### src/rtl/bpd_upd_sched.sv
// Retire-side update scheduler for the tournament predictor tables: queues branch
// updates, replays one per cycle onto the shared table write port, and runs clear sweeps.
module bpd_upd_sched #(
  parameter int DEPTH       = 4,
  parameter int CLR_ENTRIES = 4096,
  parameter int LOG_CLR     = 12
) (
  input  logic        clock,
  input  logic        reset_n,
  input  logic        upd_vld_i,
  input  logic [63:0] upd_pc_i,
  input  logic [11:0] upd_bhr_i,
  input  logic [9:0]  upd_lochist_i,
  input  logic        upd_brdir_i,
  input  logic        upd_ch_we_i,
  input  logic        upd_ch_brdir_i,
  output logic        upd_rdy_o,
  input  logic        clr_req_i,
  output logic        clr_busy_o,
  input  logic        tbl_stall_i,
  output logic        tbl_we_o,
  output logic        tbl_init_o,
  output logic [11:0] tbl_ch_idx_o,
  output logic [11:0] tbl_gl_idx_o,
  output logic [9:0]  tbl_bht_idx_o,
  output logic [9:0]  tbl_lo_idx_o,
  output logic        tbl_brdir_o,
  output logic        tbl_ch_we_o,
  output logic        tbl_ch_brdir_o
);
  localparam int PW = $clog2(DEPTH);

  typedef enum logic [1:0] {IDLE, DRAIN, CLEAR} state_t;

  // only the PC bits the tables index with are kept; choice direction is pre-xored
  typedef struct packed {
    logic [11:0] pc_idx;
    logic [11:0] bhr;
    logic [9:0]  lochist;
    logic        brdir;
    logic        ch_we;
    logic        ch_brdir;
  } upd_t;

  upd_t               mem [DEPTH];
  upd_t               head;
  logic [PW-1:0]      wr_ptr, rd_ptr;
  logic [PW:0]        fifo_cnt;
  logic [LOG_CLR-1:0] clr_cnt;
  state_t             state_q, state_d;
  logic               empty, full, push, pop, clr_last;

  assign empty     = (fifo_cnt == '0);
  assign full      = (fifo_cnt == (PW+1)'(DEPTH));
  assign upd_rdy_o = (state_q == IDLE) && !full;
  assign push      = upd_vld_i && upd_rdy_o;
  assign pop       = !empty && !tbl_stall_i;
  assign head      = mem[rd_ptr];
  assign clr_last  = (clr_cnt == LOG_CLR'(CLR_ENTRIES-1));
  assign clr_busy_o = (state_q != IDLE);

  always_ff @(posedge clock) begin
    if (push)
      mem[wr_ptr] <= '{pc_idx: upd_pc_i[13:2], bhr: upd_bhr_i, lochist: upd_lochist_i,
                       brdir: upd_brdir_i, ch_we: upd_ch_we_i,
                       ch_brdir: upd_brdir_i ^ upd_ch_brdir_i};
  end

  always_ff @(posedge clock or negedge reset_n) begin
    if (!reset_n) begin
      wr_ptr   <= '0;
      rd_ptr   <= '0;
      fifo_cnt <= '0;
    end else begin
      if (push) wr_ptr <= wr_ptr + PW'(1);
      if (pop)  rd_ptr <= rd_ptr + PW'(1);
      case ({push, pop})
        2'b10:   fifo_cnt <= fifo_cnt + (PW+1)'(1);
        2'b01:   fifo_cnt <= fifo_cnt - (PW+1)'(1);
        default: fifo_cnt <= fifo_cnt;
      endcase
    end
  end

  always_ff @(posedge clock or negedge reset_n) begin
    if (!reset_n) state_q <= IDLE;
    else          state_q <= state_d;
  end

  always_comb begin
    state_d = state_q;
    case (state_q)
      IDLE:    if (clr_req_i) state_d = DRAIN;
      DRAIN:   if (empty) state_d = CLEAR;
      CLEAR:   if (!tbl_stall_i && clr_last) state_d = IDLE;
      default: state_d = IDLE;
    endcase
  end

  always_ff @(posedge clock or negedge reset_n) begin
    if (!reset_n) clr_cnt <= '0;
    else if (state_q == CLEAR && !tbl_stall_i)
      clr_cnt <= clr_last ? '0 : clr_cnt + LOG_CLR'(1);
  end

  // payload is forced to zero when no write is presented
  always_comb begin
    tbl_we_o       = 1'b0;
    tbl_init_o     = 1'b0;
    tbl_ch_idx_o   = '0;
    tbl_gl_idx_o   = '0;
    tbl_bht_idx_o  = '0;
    tbl_lo_idx_o   = '0;
    tbl_brdir_o    = 1'b0;
    tbl_ch_we_o    = 1'b0;
    tbl_ch_brdir_o = 1'b0;
    if (state_q == CLEAR) begin
      tbl_we_o      = 1'b1;
      tbl_init_o    = 1'b1;
      tbl_ch_idx_o  = clr_cnt[11:0];
      tbl_gl_idx_o  = clr_cnt[11:0];
      tbl_bht_idx_o = clr_cnt[9:0];
      tbl_lo_idx_o  = clr_cnt[9:0];
      tbl_ch_we_o   = 1'b1;
    end else if (!empty) begin
      tbl_we_o       = 1'b1;
      tbl_ch_idx_o   = head.pc_idx;
      tbl_gl_idx_o   = head.pc_idx ^ head.bhr;
      tbl_bht_idx_o  = head.pc_idx[9:0];
      tbl_lo_idx_o   = head.lochist;
      tbl_brdir_o    = head.brdir;
      tbl_ch_we_o    = head.ch_we;
      tbl_ch_brdir_o = head.ch_brdir;
    end
  end
endmodule
### config.mk
export PLATFORM = ihp-sg13g2
export DESIGN_NAME = bpd_upd_sched
export DESIGN_NICKNAME = d
export VERILOG_FILES = /design/src/rtl/bpd_upd_sched.sv
export SDC_FILE = /design/constraint.sdc
export NUM_CORES = 1
export LEC_CHECK = 0
export BUFFER_PORTS_ARGS = -buffer_cell sg13g2_buf_2
export CELL_PAD_IN_SITES_DETAIL_PLACEMENT = 0
export CELL_PAD_IN_SITES_GLOBAL_PLACEMENT = 1
export CORE_ASPECT_RATIO = 0.7
export CORE_MARGIN = 20
export CORE_UTILIZATION = 50
export DETAILED_ROUTE_END_ITERATION = 7
export PLACE_DENSITY = 0.93
export SYNTH_ARGS = -nofsm -noshare
export SYNTH_HDL_FRONTEND = slang
export SYNTH_SLANG_ARGS = --single-unit
### constraint.sdc
create_clock -name clock -period 2.5 [get_ports clock]
set_input_delay 0.5 -clock clock [delete_from_list [all_inputs] [get_ports clock]]
set_output_delay 0.5 -clock clock [all_outputs]
set_load 0.05 [all_outputs]
== After elaboration in Yosys (flattened, before gate mapping) ==
Memories as Yosys holds them, arrays and structs flattened.
Cells that the tools add are included.

* Add/sub/neg operators: 5
* Equal/unequal tests: 9
* Mux-type cells: 25
* Bitwise logic cells: 2
* Reductions and logical operators: 13

{| class="wikitable"
|+ Operator list
! kind !! count
|-
| two-way mux 12 bit || 5
|-
| two-way mux 10 bit || 4
|-
| adder 12 x 1 -> 12 bit, second input constant || 1
|-
| == test 12 bit, second input constant || 1
|-
| XOR 12 bit || 1
|-
| two-way mux 1 bit || 11
|-
| two-way mux 2 bit || 3
|-
| inequality test 2 bit, second input constant || 3
|-
| case mux 2 bit (3 select lines) || 1
|-
| case mux 3 bit (2 select lines) || 1
|-
| logical AND 1 bit || 5
|-
| adder 2 x 1 -> 2 bit, second input constant || 2
|-
| == test 2 x 1 -> 1 bit, second input constant || 2
|-
| == test 2 bit, second input constant || 2
|-
| nonzero test 2 bit || 2
|-
| adder 3 x 1 -> 3 bit, second input constant || 1
|-
| == test 3 bit, second input constant || 1
|-
| logical NOT 1 bit || 3
|-
| logical NOT 3 bit || 1
|-
| AND reduction 3 bit || 1
|-
| subtractor 3 x 1 -> 3 bit, second input constant || 1
|-
| logical NOT 2 bit || 1
|-
| XOR 1 bit || 1
|}

* Flip-flop bits (word level): 21
* RAM bits: 148
* Input port bits: 94
* Output and inout port bits: 51
* Memories kept: 1

{| class="wikitable"
|+ Memory list
! memory !! words !! bits a word !! read ports !! clocked after Yosys merged registers in !! write ports !! RTL line !! RTL
|-
| mem || 4 || 37 || 1 || 0 || 1 || 45 || <nowiki>upd_t mem [DEPTH];</nowiki>
|}

== Logic depth before layout (Yosys ltp) ==
Gate-level depths: netlist of run 1.

* Depth in word-level cells: 6
* Gate-level depth with buffers: 9

== Least setup slack after synthesis of run 1 ==
No wires, ideal clock.

* Kind: reg-to-output
* Start: register state_q[0]
* End: output port tbl_ch_idx_o[9]
* Data arrival time: 1.219 ns
* Required time: 2.000 ns
* Slack: 0.781 ns
* Cell stages (with the launch flop): 10
* Path through: dfrbpq_1 -> nand2b_1 -> buf_4 -> inv_4 -> nor2_1 -> buf_2 -> buf_2 -> a22oi_1 -> inv_1 -> buf_1

* Longest elaborated chain between the ends: 2

{| class="wikitable"
|+ RTL lines
! element !! RTL line !! RTL
|-
| from (decl) || 50 || <nowiki>state_t state_q, state_d;</nowiki>
|-
| from (signal assigned) || 87 || <nowiki>else state_q <= state_d;</nowiki>
|-
| == test 2 bit || 117 || <nowiki>if (state_q == CLEAR) begin</nowiki>
|-
| two-way mux 12 bit || 117 ||
|-
| to (decl) || 23 || <nowiki>output logic [11:0] tbl_ch_idx_o,</nowiki>
|}

No other way between the ends.

== Worst setup path after layout of run 1 ==
* Start: register state_q[0]
* End: output port tbl_bht_idx_o[2]

* Longest elaborated chain between the ends: 2

{| class="wikitable"
|+ RTL lines
! element !! RTL line !! RTL
|-
| == test 2 bit || 117 ||
|-
| two-way mux 10 bit || 117 ||
|-
| to (decl) || 25 || <nowiki>output logic [9:0] tbl_bht_idx_o,</nowiki>
|}

No other way between the ends.

==> results.json, run 1 <==
{
  "htreeDepth": 5,
  "synth_top_area_frac": 0.556,
  "grt-ovfl-total": 0,
  "ctsResizeCount": 0,
  "max_freq_mhz": 421,
  "wl_per_cell_um": 32.3,
  "clkSlewWorstSetupHoldPaths_ns": 0.03,
  "netlist_area_um2": 14900,
  "io_buffer_count": 92,
  "cts_tree": "built",
  "dieArea_um2": 45400,
  "hold_viol": 0,
  "antenna_found_initial": 0,
  "skew_ns": 0.00618,
  "cts.sink_count": 169,
  "tap_cells": 0,
  "path_cells": "nand2b_1 -> inv_4 -> buf_1 -> buf_1 -> buf_1 -> a22oi_1 -> inv_1 -> buf_2",
  "period_share": 0.951,
  "drcViolationCount": 0,
  "cpMaxStageDelayCell": "nand2b_1",
  "cts_hold_buffers": 0,
  "setup_viol": 0,
  "worst_pin_slew_ns": 0.711,
  "whs_ns": 0.281,
  "powerDensity_nw_per_um2": 766,
  "firstDrtPassIters": 4,
  "core_um2": 28800,
  "grt_max_degree": 17,
  "avgSynthCellArea_um2": 26.0,
  "drive_gt1_frac": 0.179,
  "ys_types": 34,
  "cp-start-kind": "flop",
  "ios": 145,
  "cp_max_fo": 8,
  "ant_nets": 0,
  "syn_to_final_growth_pct": 20.3,
  "post-cts-setup-buffers": 0,
  "slew_headroom": 0.716,
  "p_leak_uw": 0.822,
  "grt_pass1_vias": 5679,
  "slew_viol_final": 0,
  "cts_max_path_buffers": 3,
  "design_power_total_uw": 13700,
  "gp_congestion": 0.506,
  "worstPathRequired_ns": 2.00,
  "row_count": 37,
  "post-route-util": 0.622,
  "fin_nets": 962,
  "tns_ns": 0,
  "crit_top_cell": "buf_1",
  "nFillCells": 1331,
  "cts_root_buf": "buf_8",
  "ys_seq_elements": 169,
  "final-seq-area_um2": 8280,
  "dp.final_hpwl_um": 21600,
  "cp.arrival_ns": 1.88,
  "hp-class": "reg2reg",
  "cp_num_buf_inv": 6,
  "via_per_inst": 5.86,
  "cts_buffers": 49,
  "slowest_delay_ns": 0.27,
  "routed_wirelength_um": 28300,
  "rsz0062_at_grt": "no",
  "multiInputGateArea_um2": 5490,
  "route.vias.total": 5128,
  "synth.largest_area_cell": "dfrbpq_1",
  "start_util": 0.517,
  "die_h_um": 184,
  "die_w_um": 246,
  "post-place-ws_ns": 0.472,
  "clk_latency_ns": 0.37,
  "drv_fanout": 1,
  "crit_type": "reg2out",
  "grt_pass1_wl_um": 42600,
  "yosys-top-cells-area": "dfrbpq_1 (56%), mux2_1 (18%), mux4_1 (9.5%), buf_16 (2.7%), a22oi_1 (2.3%)",
  "crit_path_end_kind": "output port",
  "violations": "max-fanout violations",
  "drtIter0Drc": 200,
  "ir_worst_vdd_v": 0.0104,
  "status": "finished with violations",
  "track_usage": 0.0831,
  "crit_family": "buffers and inverters",
  "drv_cap": 0,
  "period_minus_slack_ns": 2.38,
  "yosys_warnings": 1,
  "netlist_instances": 573,
  "num_antenna_cells": 0,
  "setup_ws_ns": 0.122,
  "synth-seq-area-share": 0.556
}
## layout by cell type, fill, tap and decap left out, types with 2 or more instances in the layout
| cell | netlist | routed |
|---|---|---|
| nor4_1 | 2 | 2 |
| a21oi_1 | 5 | 5 |
| nor2b_1 | 3 | 3 |
| buf_8 | 5 | 33 |
| o21ai_1 | 3 | 3 |
| nor2_2 | 2 | 3 |
| xnor2_1 | 12 | 12 |
| nor3_1 | 3 | 3 |
| nand2b_1 | 2 | 2 |
| a22oi_1 | 31 | 31 |
| xor2_1 | 18 | 18 |
| nand3_1 | 5 | 5 |
| mux4_1 | 37 | 37 |
| nor4_2 | 2 | 2 |
| nor2_1 | 7 | 6 |
| nand4_1 | 6 | 6 |
| buf_1 | 19 | 50 |
| tiehi | 1 | 148 |
| dfrbpq_1 | 169 | 169 |
| buf_2 | 14 | 100 |
| mux2_1 | 149 | 149 |
| buf_16 | 9 | 16 |
| nand2_1 | 9 | 9 |
| and3_1 | 2 | 2 |
| and2_1 | 4 | 4 |
| inv_1 | 41 | 50 |
## final cells by class
class | count | area share
clock buffer | 49 | 0.0840
clock inverter | 9 | 0.00274
inverter | 42 | 0.0131
multi-input combinational | 308 | 0.307
sequential | 169 | 0.462
tie | 148 | 0.0600
timing repair buffer | 150 | 0.0709
## per-layer routing
metal	up-vias	wire length, um	GRT usage
Metal1	2669	-	-
Metal2	2387	15300	0.206
Metal3	70	12500	0.135
Metal4	2	375	0
Metal5	-	1	0
## synthesized netlist by cell type, drive strengths merged
| cell | n |
|---|---|
| mux4 | 37 |
| nand4 | 6 |
| nor2b | 3 |
| nand3 | 5 |
| a22oi | 31 |
| o21ai | 3 |
| and4 | 1 |
| and3 | 2 |
| a21o | 1 |
| a221oi | 1 |
| nor3 | 4 |
| and2 | 5 |
| tiehi | 1 |
| xnor2 | 12 |
| inv | 42 |
| dfrbpq | 169 |
| buf | 53 |
| a21oi | 5 |
| mux2 | 149 |
| nor2 | 9 |
| nor4 | 4 |
| nand2b | 2 |
| nand3b | 1 |
| nand2 | 9 |
| xor2 | 18 |
## per-stage QoR
stage	area (um^2)	std cells
after CTS	17900	875
after detailed placement	16300	817
final	17900	875
after global routing	17900	875
after floorplan	16000	720
after global placement	16300	817
## worst reg2reg max path: stages (launching register included)
cell and delay, ns:
dfrbpq_1 0.18, buf_1 0.18, nor2_2 0.09, nand2_1 0.10
nand4_1 0.61, buf_2 0.32, mux2_1 0.17
## registers in the layout (all words and copies together), names as in the netlist
signal,cells
wr_ptr,2
rd_ptr,2
clr_cnt,12
mem,148
fifo_cnt,3
state_q,2
## power breakdown
group | switching, uW | internal [uW]
sequential | 535 | 5430
combinational | 2740 | 2220
clock | 891 | 1910
## worst paths after layout
| path | cells after the start | end | slack, ns | start |
|---|---|---|---|---|
| setup / recovery | 8 | tbl_bht_idx_o[2] | 0.12 | state_q[0] |
| hold / removal | 1 | state_q[0] | 0.28 | state_q[1] |
| setup reg to reg | 6 | mem[2][18] | 0.72 | fifo_cnt[0] |
| hold reg to reg | 1 | state_q[0] | 0.28 | state_q[1] |
| max in group asynchronous | 3 | clr_cnt[6] | 1.57 | reset_n |
| min in group asynchronous | 1 | fifo_cnt[1] | 0.39 | reset_n |
## cell families (layout without fill, tap and decap cells)
family          after synthesis  count (layout)  share of synthesized area
compound gates               41              41                     0.0293
xor+xnor                     30              30                     0.0293
buf+inv                      95             250                     0.0747
flops                       169             169                      0.556
mux                         186             186                      0.276
other cells                   1             148                   0.000488
simple gates                 51              51                     0.0338
(Power assumes the default switching activity.)
==> inputs of run 2 (changes only) <==
==> constraint.sdc (replaced) <==
create_clock -name clock -period 2.5 [get_ports clock]
set_input_delay 0.125 -clock clock [delete_from_list [all_inputs] [get_ports clock]]
set_output_delay 0.125 -clock clock [all_outputs]
set_load 0.05 [all_outputs]
==> results.json, run 2 (synthesis gave the netlist of run 1 again) <==
{
  "status": "finished with violations",
  "violations": "max-fanout violations",
  "cts_root_buf": "buf_8",
  "crit_type": "reg2out",
  "die_h_um": 184,
  "clkSlewWorstSetupHoldPaths_ns": 0.03,
  "dieArea_um2": 45400,
  "fin_nets": 998,
  "netSwitchingPower_uw": 4170,
  "drv_fanout": 1,
  "p_seq_frac": 0.434,
  "slew_headroom": 0.808,
  "power_frac_clock": 0.203,
  "num_antenna_cells": 0,
  "cts_hold_buffers": 37,
  "final_cells": 911,
  "mostFrequentLayoutCells": "dfrbpq_1 (169), mux2_1 (149), tiehi (148), buf_2 (94), buf_1 (54)",
  "dp.final_hpwl_um": 21700,
  "die_w_um": 246,
  "ant_nets": 0,
  "setup_ws_ns": 0.435,
  "largestRegisters": "mem: 148 flops, clr_cnt: 12 flops, fifo_cnt: 3 flops",
  "powerDensity_nw_per_um2": 743,
  "use_metal4": 0.000391,
  "placedCellCount": 815,
  "cp-start-kind": "flop",
  "max_freq_mhz": 484,
  "route.vias.total": 5237,
  "metal2_usage": 0.205,
  "start_util": 0.517,
  "p_comb_frac": 0.363,
  "period_share": 0.826,
  "post-cts-setup-buffers": 0,
  "drcViolationCount": 0,
  "core_um2": 28800,
  "worst_pin_slew_ns": 0.481,
  "wl_metal2_um": 15200,
  "via_per_inst": 5.75,
  "firstDrtPassIters": 4,
  "drv_cap": 0,
  "skew_ns": 0.00536,
  "gp_congestion": 0.502,
  "switching_share": 0.303,
  "wl_per_cell_um": 31.2,
  "drtIter0Drc": 273,
  "ios": 145,
  "ctsResizeCount": 0,
  "antenna_found_initial": 0,
  "rsz0062_at_grt": "no",
  "wl_metal4_um": 532,
  "period_minus_slack_ns": 2.07,
  "cts.sink_count": 169,
  "worstPathRequired_ns": 2.38,
  "clk_latency_ns": 0.36,
  "track_usage": 0.0838,
  "cts_tree": "built",
  "final_common_cell": "dfrbpq_1",
  "ir_worst_vdd_v": 0.00860,
  "largest_register_ffs": 148,
  "cts_max_path_buffers": 3,
  "grt_max_degree": 17,
  "setup_viol": 0,
  "top_register": "mem",
  "busiest_layer": "Metal2",
  "drive_gt1_frac": 0.165,
  "grt_pass1_vias": 5881,
  "tns_ns": 0,
  "grt-ovfl-total": 0,
  "cp.arrival_ns": 1.94,
  "dpl_cell_area_um2": 16300,
  "row_count": 37,
  "syn_to_final_growth_pct": 24.2,
  "crit_path_end_kind": "output port",
  "hold_viol": 0,
  "intPower_uw": 9570,
  "io_buffer_count": 92,
  "slew_viol_final": 0,
  "finalInstanceArea_um2": 18500,
  "tap_cells": 0,
  "cts_buffers": 49,
  "routed_wirelength_um": 28400,
  "post-place-ws_ns": 0.701,
  "wl_metal3_um": 12600,
  "htreeDepth": 5,
  "cp_max_fo": 8,
  "hp-class": "in2reg",
  "grt_pass1_wl_um": 43700,
  "p_leak_uw": 0.800,
  "metal3_usage": 0.138
}
run 2: cell count changes in the layout (fill, tap and decap cells not counted):
| cell | previous run | this run |
|---|---|---|
| buf_2 | 100 | 94 |
| nor2_1 | 6 | 7 |
| buf_1 | 50 | 54 |
| dlygate4sd3_1 | 0 | 38 |
| nor2_2 | 3 | 2 |
run 2: path summary, 6_finish.rpt:
path / from / cells past startpoint / end / slack (ns)
hold / removal: tbl_stall_i / 3 / clr_cnt[6] / 0.04
hold reg to reg: state_q[1] / 1 / state_q[0] / 0.29
setup reg to reg: fifo_cnt[0] / 7 / mem[0][9] / 0.71
setup / recovery: fifo_cnt[0] / 8 / tbl_bht_idx_o[4] / 0.43
min in group asynchronous: reset_n / 2 / fifo_cnt[0] / 0.39
max in group asynchronous: reset_n / 4 / clr_cnt[4] / 1.58
run 2: area by class of cell:
class                   count  area (um^2)
tie cells                 148         1070
fillers                  1291        10300
clock buffers              49         1500
repair buffers            186         1870
multi-input cells         308         5490
clock inverters             9         49.0
flip-flops and latches    169         8280
inverters                  42          234
run 2: metal layers:
layer	up-vias	share of wire
Metal1	2737	-
Metal2	2421	0.54
Metal3	76	0.44
Metal4	3	0.019
Metal5	-	0.0010
run 2: power by group through the flow:
stage               combinational, uW  clock [uW]  sequential, uW
CTS                              5020        2810            5960
global placement                 4870           0            5900
finish                           4990        2790            5960
floorplan                        4000           0            5730
global route                     5290        2940            6050
detailed placement               4950           0            5990
run 2: worst max-delay path: stages (launching register included):
cell	delay, ns
dfrbpq_1	0.22
buf_1	0.16
nor3_2	0.11
nor2_1	0.32
buf_1	0.25
buf_1	0.19
a22oi_1	0.11
inv_1	0.06
buf_2	0.15
run 2: through the flow:
stage / hold WS, ns / util / power [uW]
4_1_cts: 0.00463 / 0.642 / 13800
6_report: 0.0418 / 0.642 / 13700
2_1_floorplan: 0.222 / - / 9730
3_5_place_dp: 0.277 / 0.567 / 10900
3_3_place_gp: 0.271 / 0.567 / 10800
5_1_grt: 0.0366 / 0.642 / 14300
==> inputs of run 3 (changes only) <==
--- a/config.mk
+++ b/config.mk
@@ -10,9 +10,9 @@
 export CELL_PAD_IN_SITES_GLOBAL_PLACEMENT = 1
 export CORE_ASPECT_RATIO = 0.7
 export CORE_MARGIN = 20
-export CORE_UTILIZATION = 50
+export CORE_UTILIZATION = 43
 export DETAILED_ROUTE_END_ITERATION = 7
-export PLACE_DENSITY = 0.93
+export PLACE_DENSITY = 0.85
 export SYNTH_ARGS = -nofsm -noshare
 export SYNTH_HDL_FRONTEND = slang
 export SYNTH_SLANG_ARGS = --single-unit
==> constraint.sdc (replaced) <==
create_clock -name clock -period 1.75 [get_ports clock]
set_input_delay 0.0875 -clock clock [delete_from_list [all_inputs] [get_ports clock]]
set_output_delay 0.0875 -clock clock [all_outputs]
set_load 0.05 [all_outputs]
==> results.json, run 3 (synthesis gave the netlist of run 1 again) <==
{
  "violations": "max-fanout violations",
  "cp-start-kind": "flop",
  "switching_share": 0.301,
  "hp-class": "in2reg",
  "netSwitchingPower_uw": 5920,
  "slew_headroom": 0.855,
  "wl_metal2_um": 14000,
  "intPower_uw": 13800,
  "track_usage": 0.0692,
  "cp_max_fo": 7,
  "cts_buffers": 49,
  "start_util": 0.444,
  "slowest_delay_ns": 0.24,
  "ant_nets": 0,
  "whs_ns": 0.0492,
  "p_comb_frac": 0.367,
  "antenna_found_initial": 0,
  "die_h_um": 196,
  "routed.top_layer": "Metal4",
  "grt_max_degree": 17,
  "row_count": 40,
  "largest_register_ffs": 148,
  "via_per_inst": 5.58,
  "dpl_cell_area_um2": 16400,
  "core_um2": 33500,
  "cpMaxStageDelayCell": "buf_1",
  "period_minus_slack_ns": 1.67,
  "path_cells": "buf_1 -> buf_2 -> mux4_1 -> a22oi_1 -> inv_1 -> buf_2",
  "grt_pass1_vias": 5676,
  "routed_wirelength_um": 27000,
  "drv_fanout": 1,
  "tap_cells": 0,
  "syn_to_final_growth_pct": 25.2,
  "tns_ns": 0,
  "largestRegisters": "mem: 148 flops, clr_cnt: 12 flops, fifo_cnt: 3 flops",
  "clkSlewWorstSetupHoldPaths_ns": 0.03,
  "skew_ns": 0.00746,
  "cts.sink_count": 169,
  "crit_top_cell": "buf_2",
  "gp_congestion": 0.511,
  "post-place-ws_ns": 0.284,
  "powerDensity_nw_per_um2": 1060,
  "worstPathRequired_ns": 1.66,
  "period_share": 0.954,
  "cp.arrival_ns": 1.58,
  "slew_viol_final": 0,
  "top_register": "mem",
  "grt-ovfl-total": 0,
  "cts_root_buf": "buf_8",
  "drcViolationCount": 0,
  "max_freq_mhz": 599,
  "route.vias.total": 5114,
  "setup_ws_ns": 0.0813,
  "cts_max_path_buffers": 3,
  "design_power_total_uw": 19700,
  "num_antenna_cells": 0,
  "dieArea_um2": 51300,
  "p_leak_uw": 1.08,
  "crit_path_end_kind": "output port",
  "clk_latency_ns": 0.37,
  "fin_nets": 1004,
  "ios": 145,
  "status": "finished with violations",
  "p_seq_frac": 0.429,
  "wl_per_cell_um": 29.5,
  "drive_gt1_frac": 0.183,
  "dp.final_hpwl_um": 20200,
  "setup_viol": 0,
  "finalInstanceArea_um2": 18600,
  "mostFrequentLayoutCells": "dfrbpq_1 (168), mux2_1 (149), tiehi (148), buf_2 (105), inv_1 (50)",
  "drv_cap": 0,
  "drtIter0Drc": 205,
  "wl_metal4_um": 242,
  "io_buffer_count": 92,
  "ir_worst_vdd_v": 0.0365,
  "final_common_cell": "dfrbpq_1",
  "cts_tree": "built",
  "htreeDepth": 5,
  "crit_type": "reg2out",
  "wl_metal3_um": 12800,
  "grt_pass1_wl_um": 40700,
  "firstDrtPassIters": 4,
  "nFillCells": 1698,
  "worst_pin_slew_ns": 0.364,
  "die_w_um": 262,
  "power_frac_clock": 0.203,
  "hold_viol": 0
}
-- run 3: final cells by class --
cell class / count / area [um^2] / share of cell area
flip-flops and latches: 169 / 8280 / 0.444
clock buffers: 49 / 1500 / 0.0807
clock inverters: 9 / 49.0 / 0.00263
tie cells: 148 / 1070 / 0.0576
inverters: 42 / 234 / 0.0126
multi-input cells: 308 / 5490 / 0.295
repair buffers: 192 / 2010 / 0.108
-- run 3: routing by layer --
metal / track usage / vias up
Metal4: 0 / 0
Metal5: 0 / -
Metal2: 0.156 / 2309
Metal1: - / 2759
Metal3: 0.124 / 46
-- run 3: worst paths after layout --
kind	start	cells after the start	slack (ns)	endpoint
setup reg to reg	fifo_cnt[1]	6	0.32	mem[1][12]
min in group asynchronous	reset_n	2	0.34	fifo_cnt[0]
setup / recovery	rd_ptr[0]	6	0.08	tbl_lo_idx_o[3]
max in group asynchronous	reset_n	4	0.96	clr_cnt[6]
hold reg to reg	state_q[1]	1	0.30	state_q[0]
hold / removal	upd_ch_brdir_i	3	0.05	mem[3][0]
-- run 3: critical path, delay by kind of cell, from the launching register on --
kind | cells | cell delay, ns
muxes | 1 | 0.16
DFF | 1 | 0.22
buffers and inverters | 4 | 0.66
AOI/OAI and AO/OA | 1 | 0.15
-- run 3: repair_timing --
action,CTS,global route
gates resized for setup,5,11
gates cloned,0,0
setup buffers,0,3
endpoints found under the setup margin,20,35
pin swaps,0,1
hold buffers,40,0
hold endpoints to repair,153,0
-- run 3: power groups by stage --
stage	registers, uW	logic, uW	clock network (uW)
after global routing	8600	7680	4200
after global placement	8470	7010	0
after detailed placement	8500	7080	0
after CTS	8460	7200	4030
final	8450	7230	4000
after floorplan	8190	5710	0
-- run 3: per-stage QoR --
| step | util | cells |
|---|---|---|
| floorplan | - | 720 |
| global placement | 0.488 | 816 |
| detailed placement | 0.488 | 816 |
| CTS | 0.554 | 914 |
| global route | 0.556 | 917 |
| finish | 0.556 | 917 |
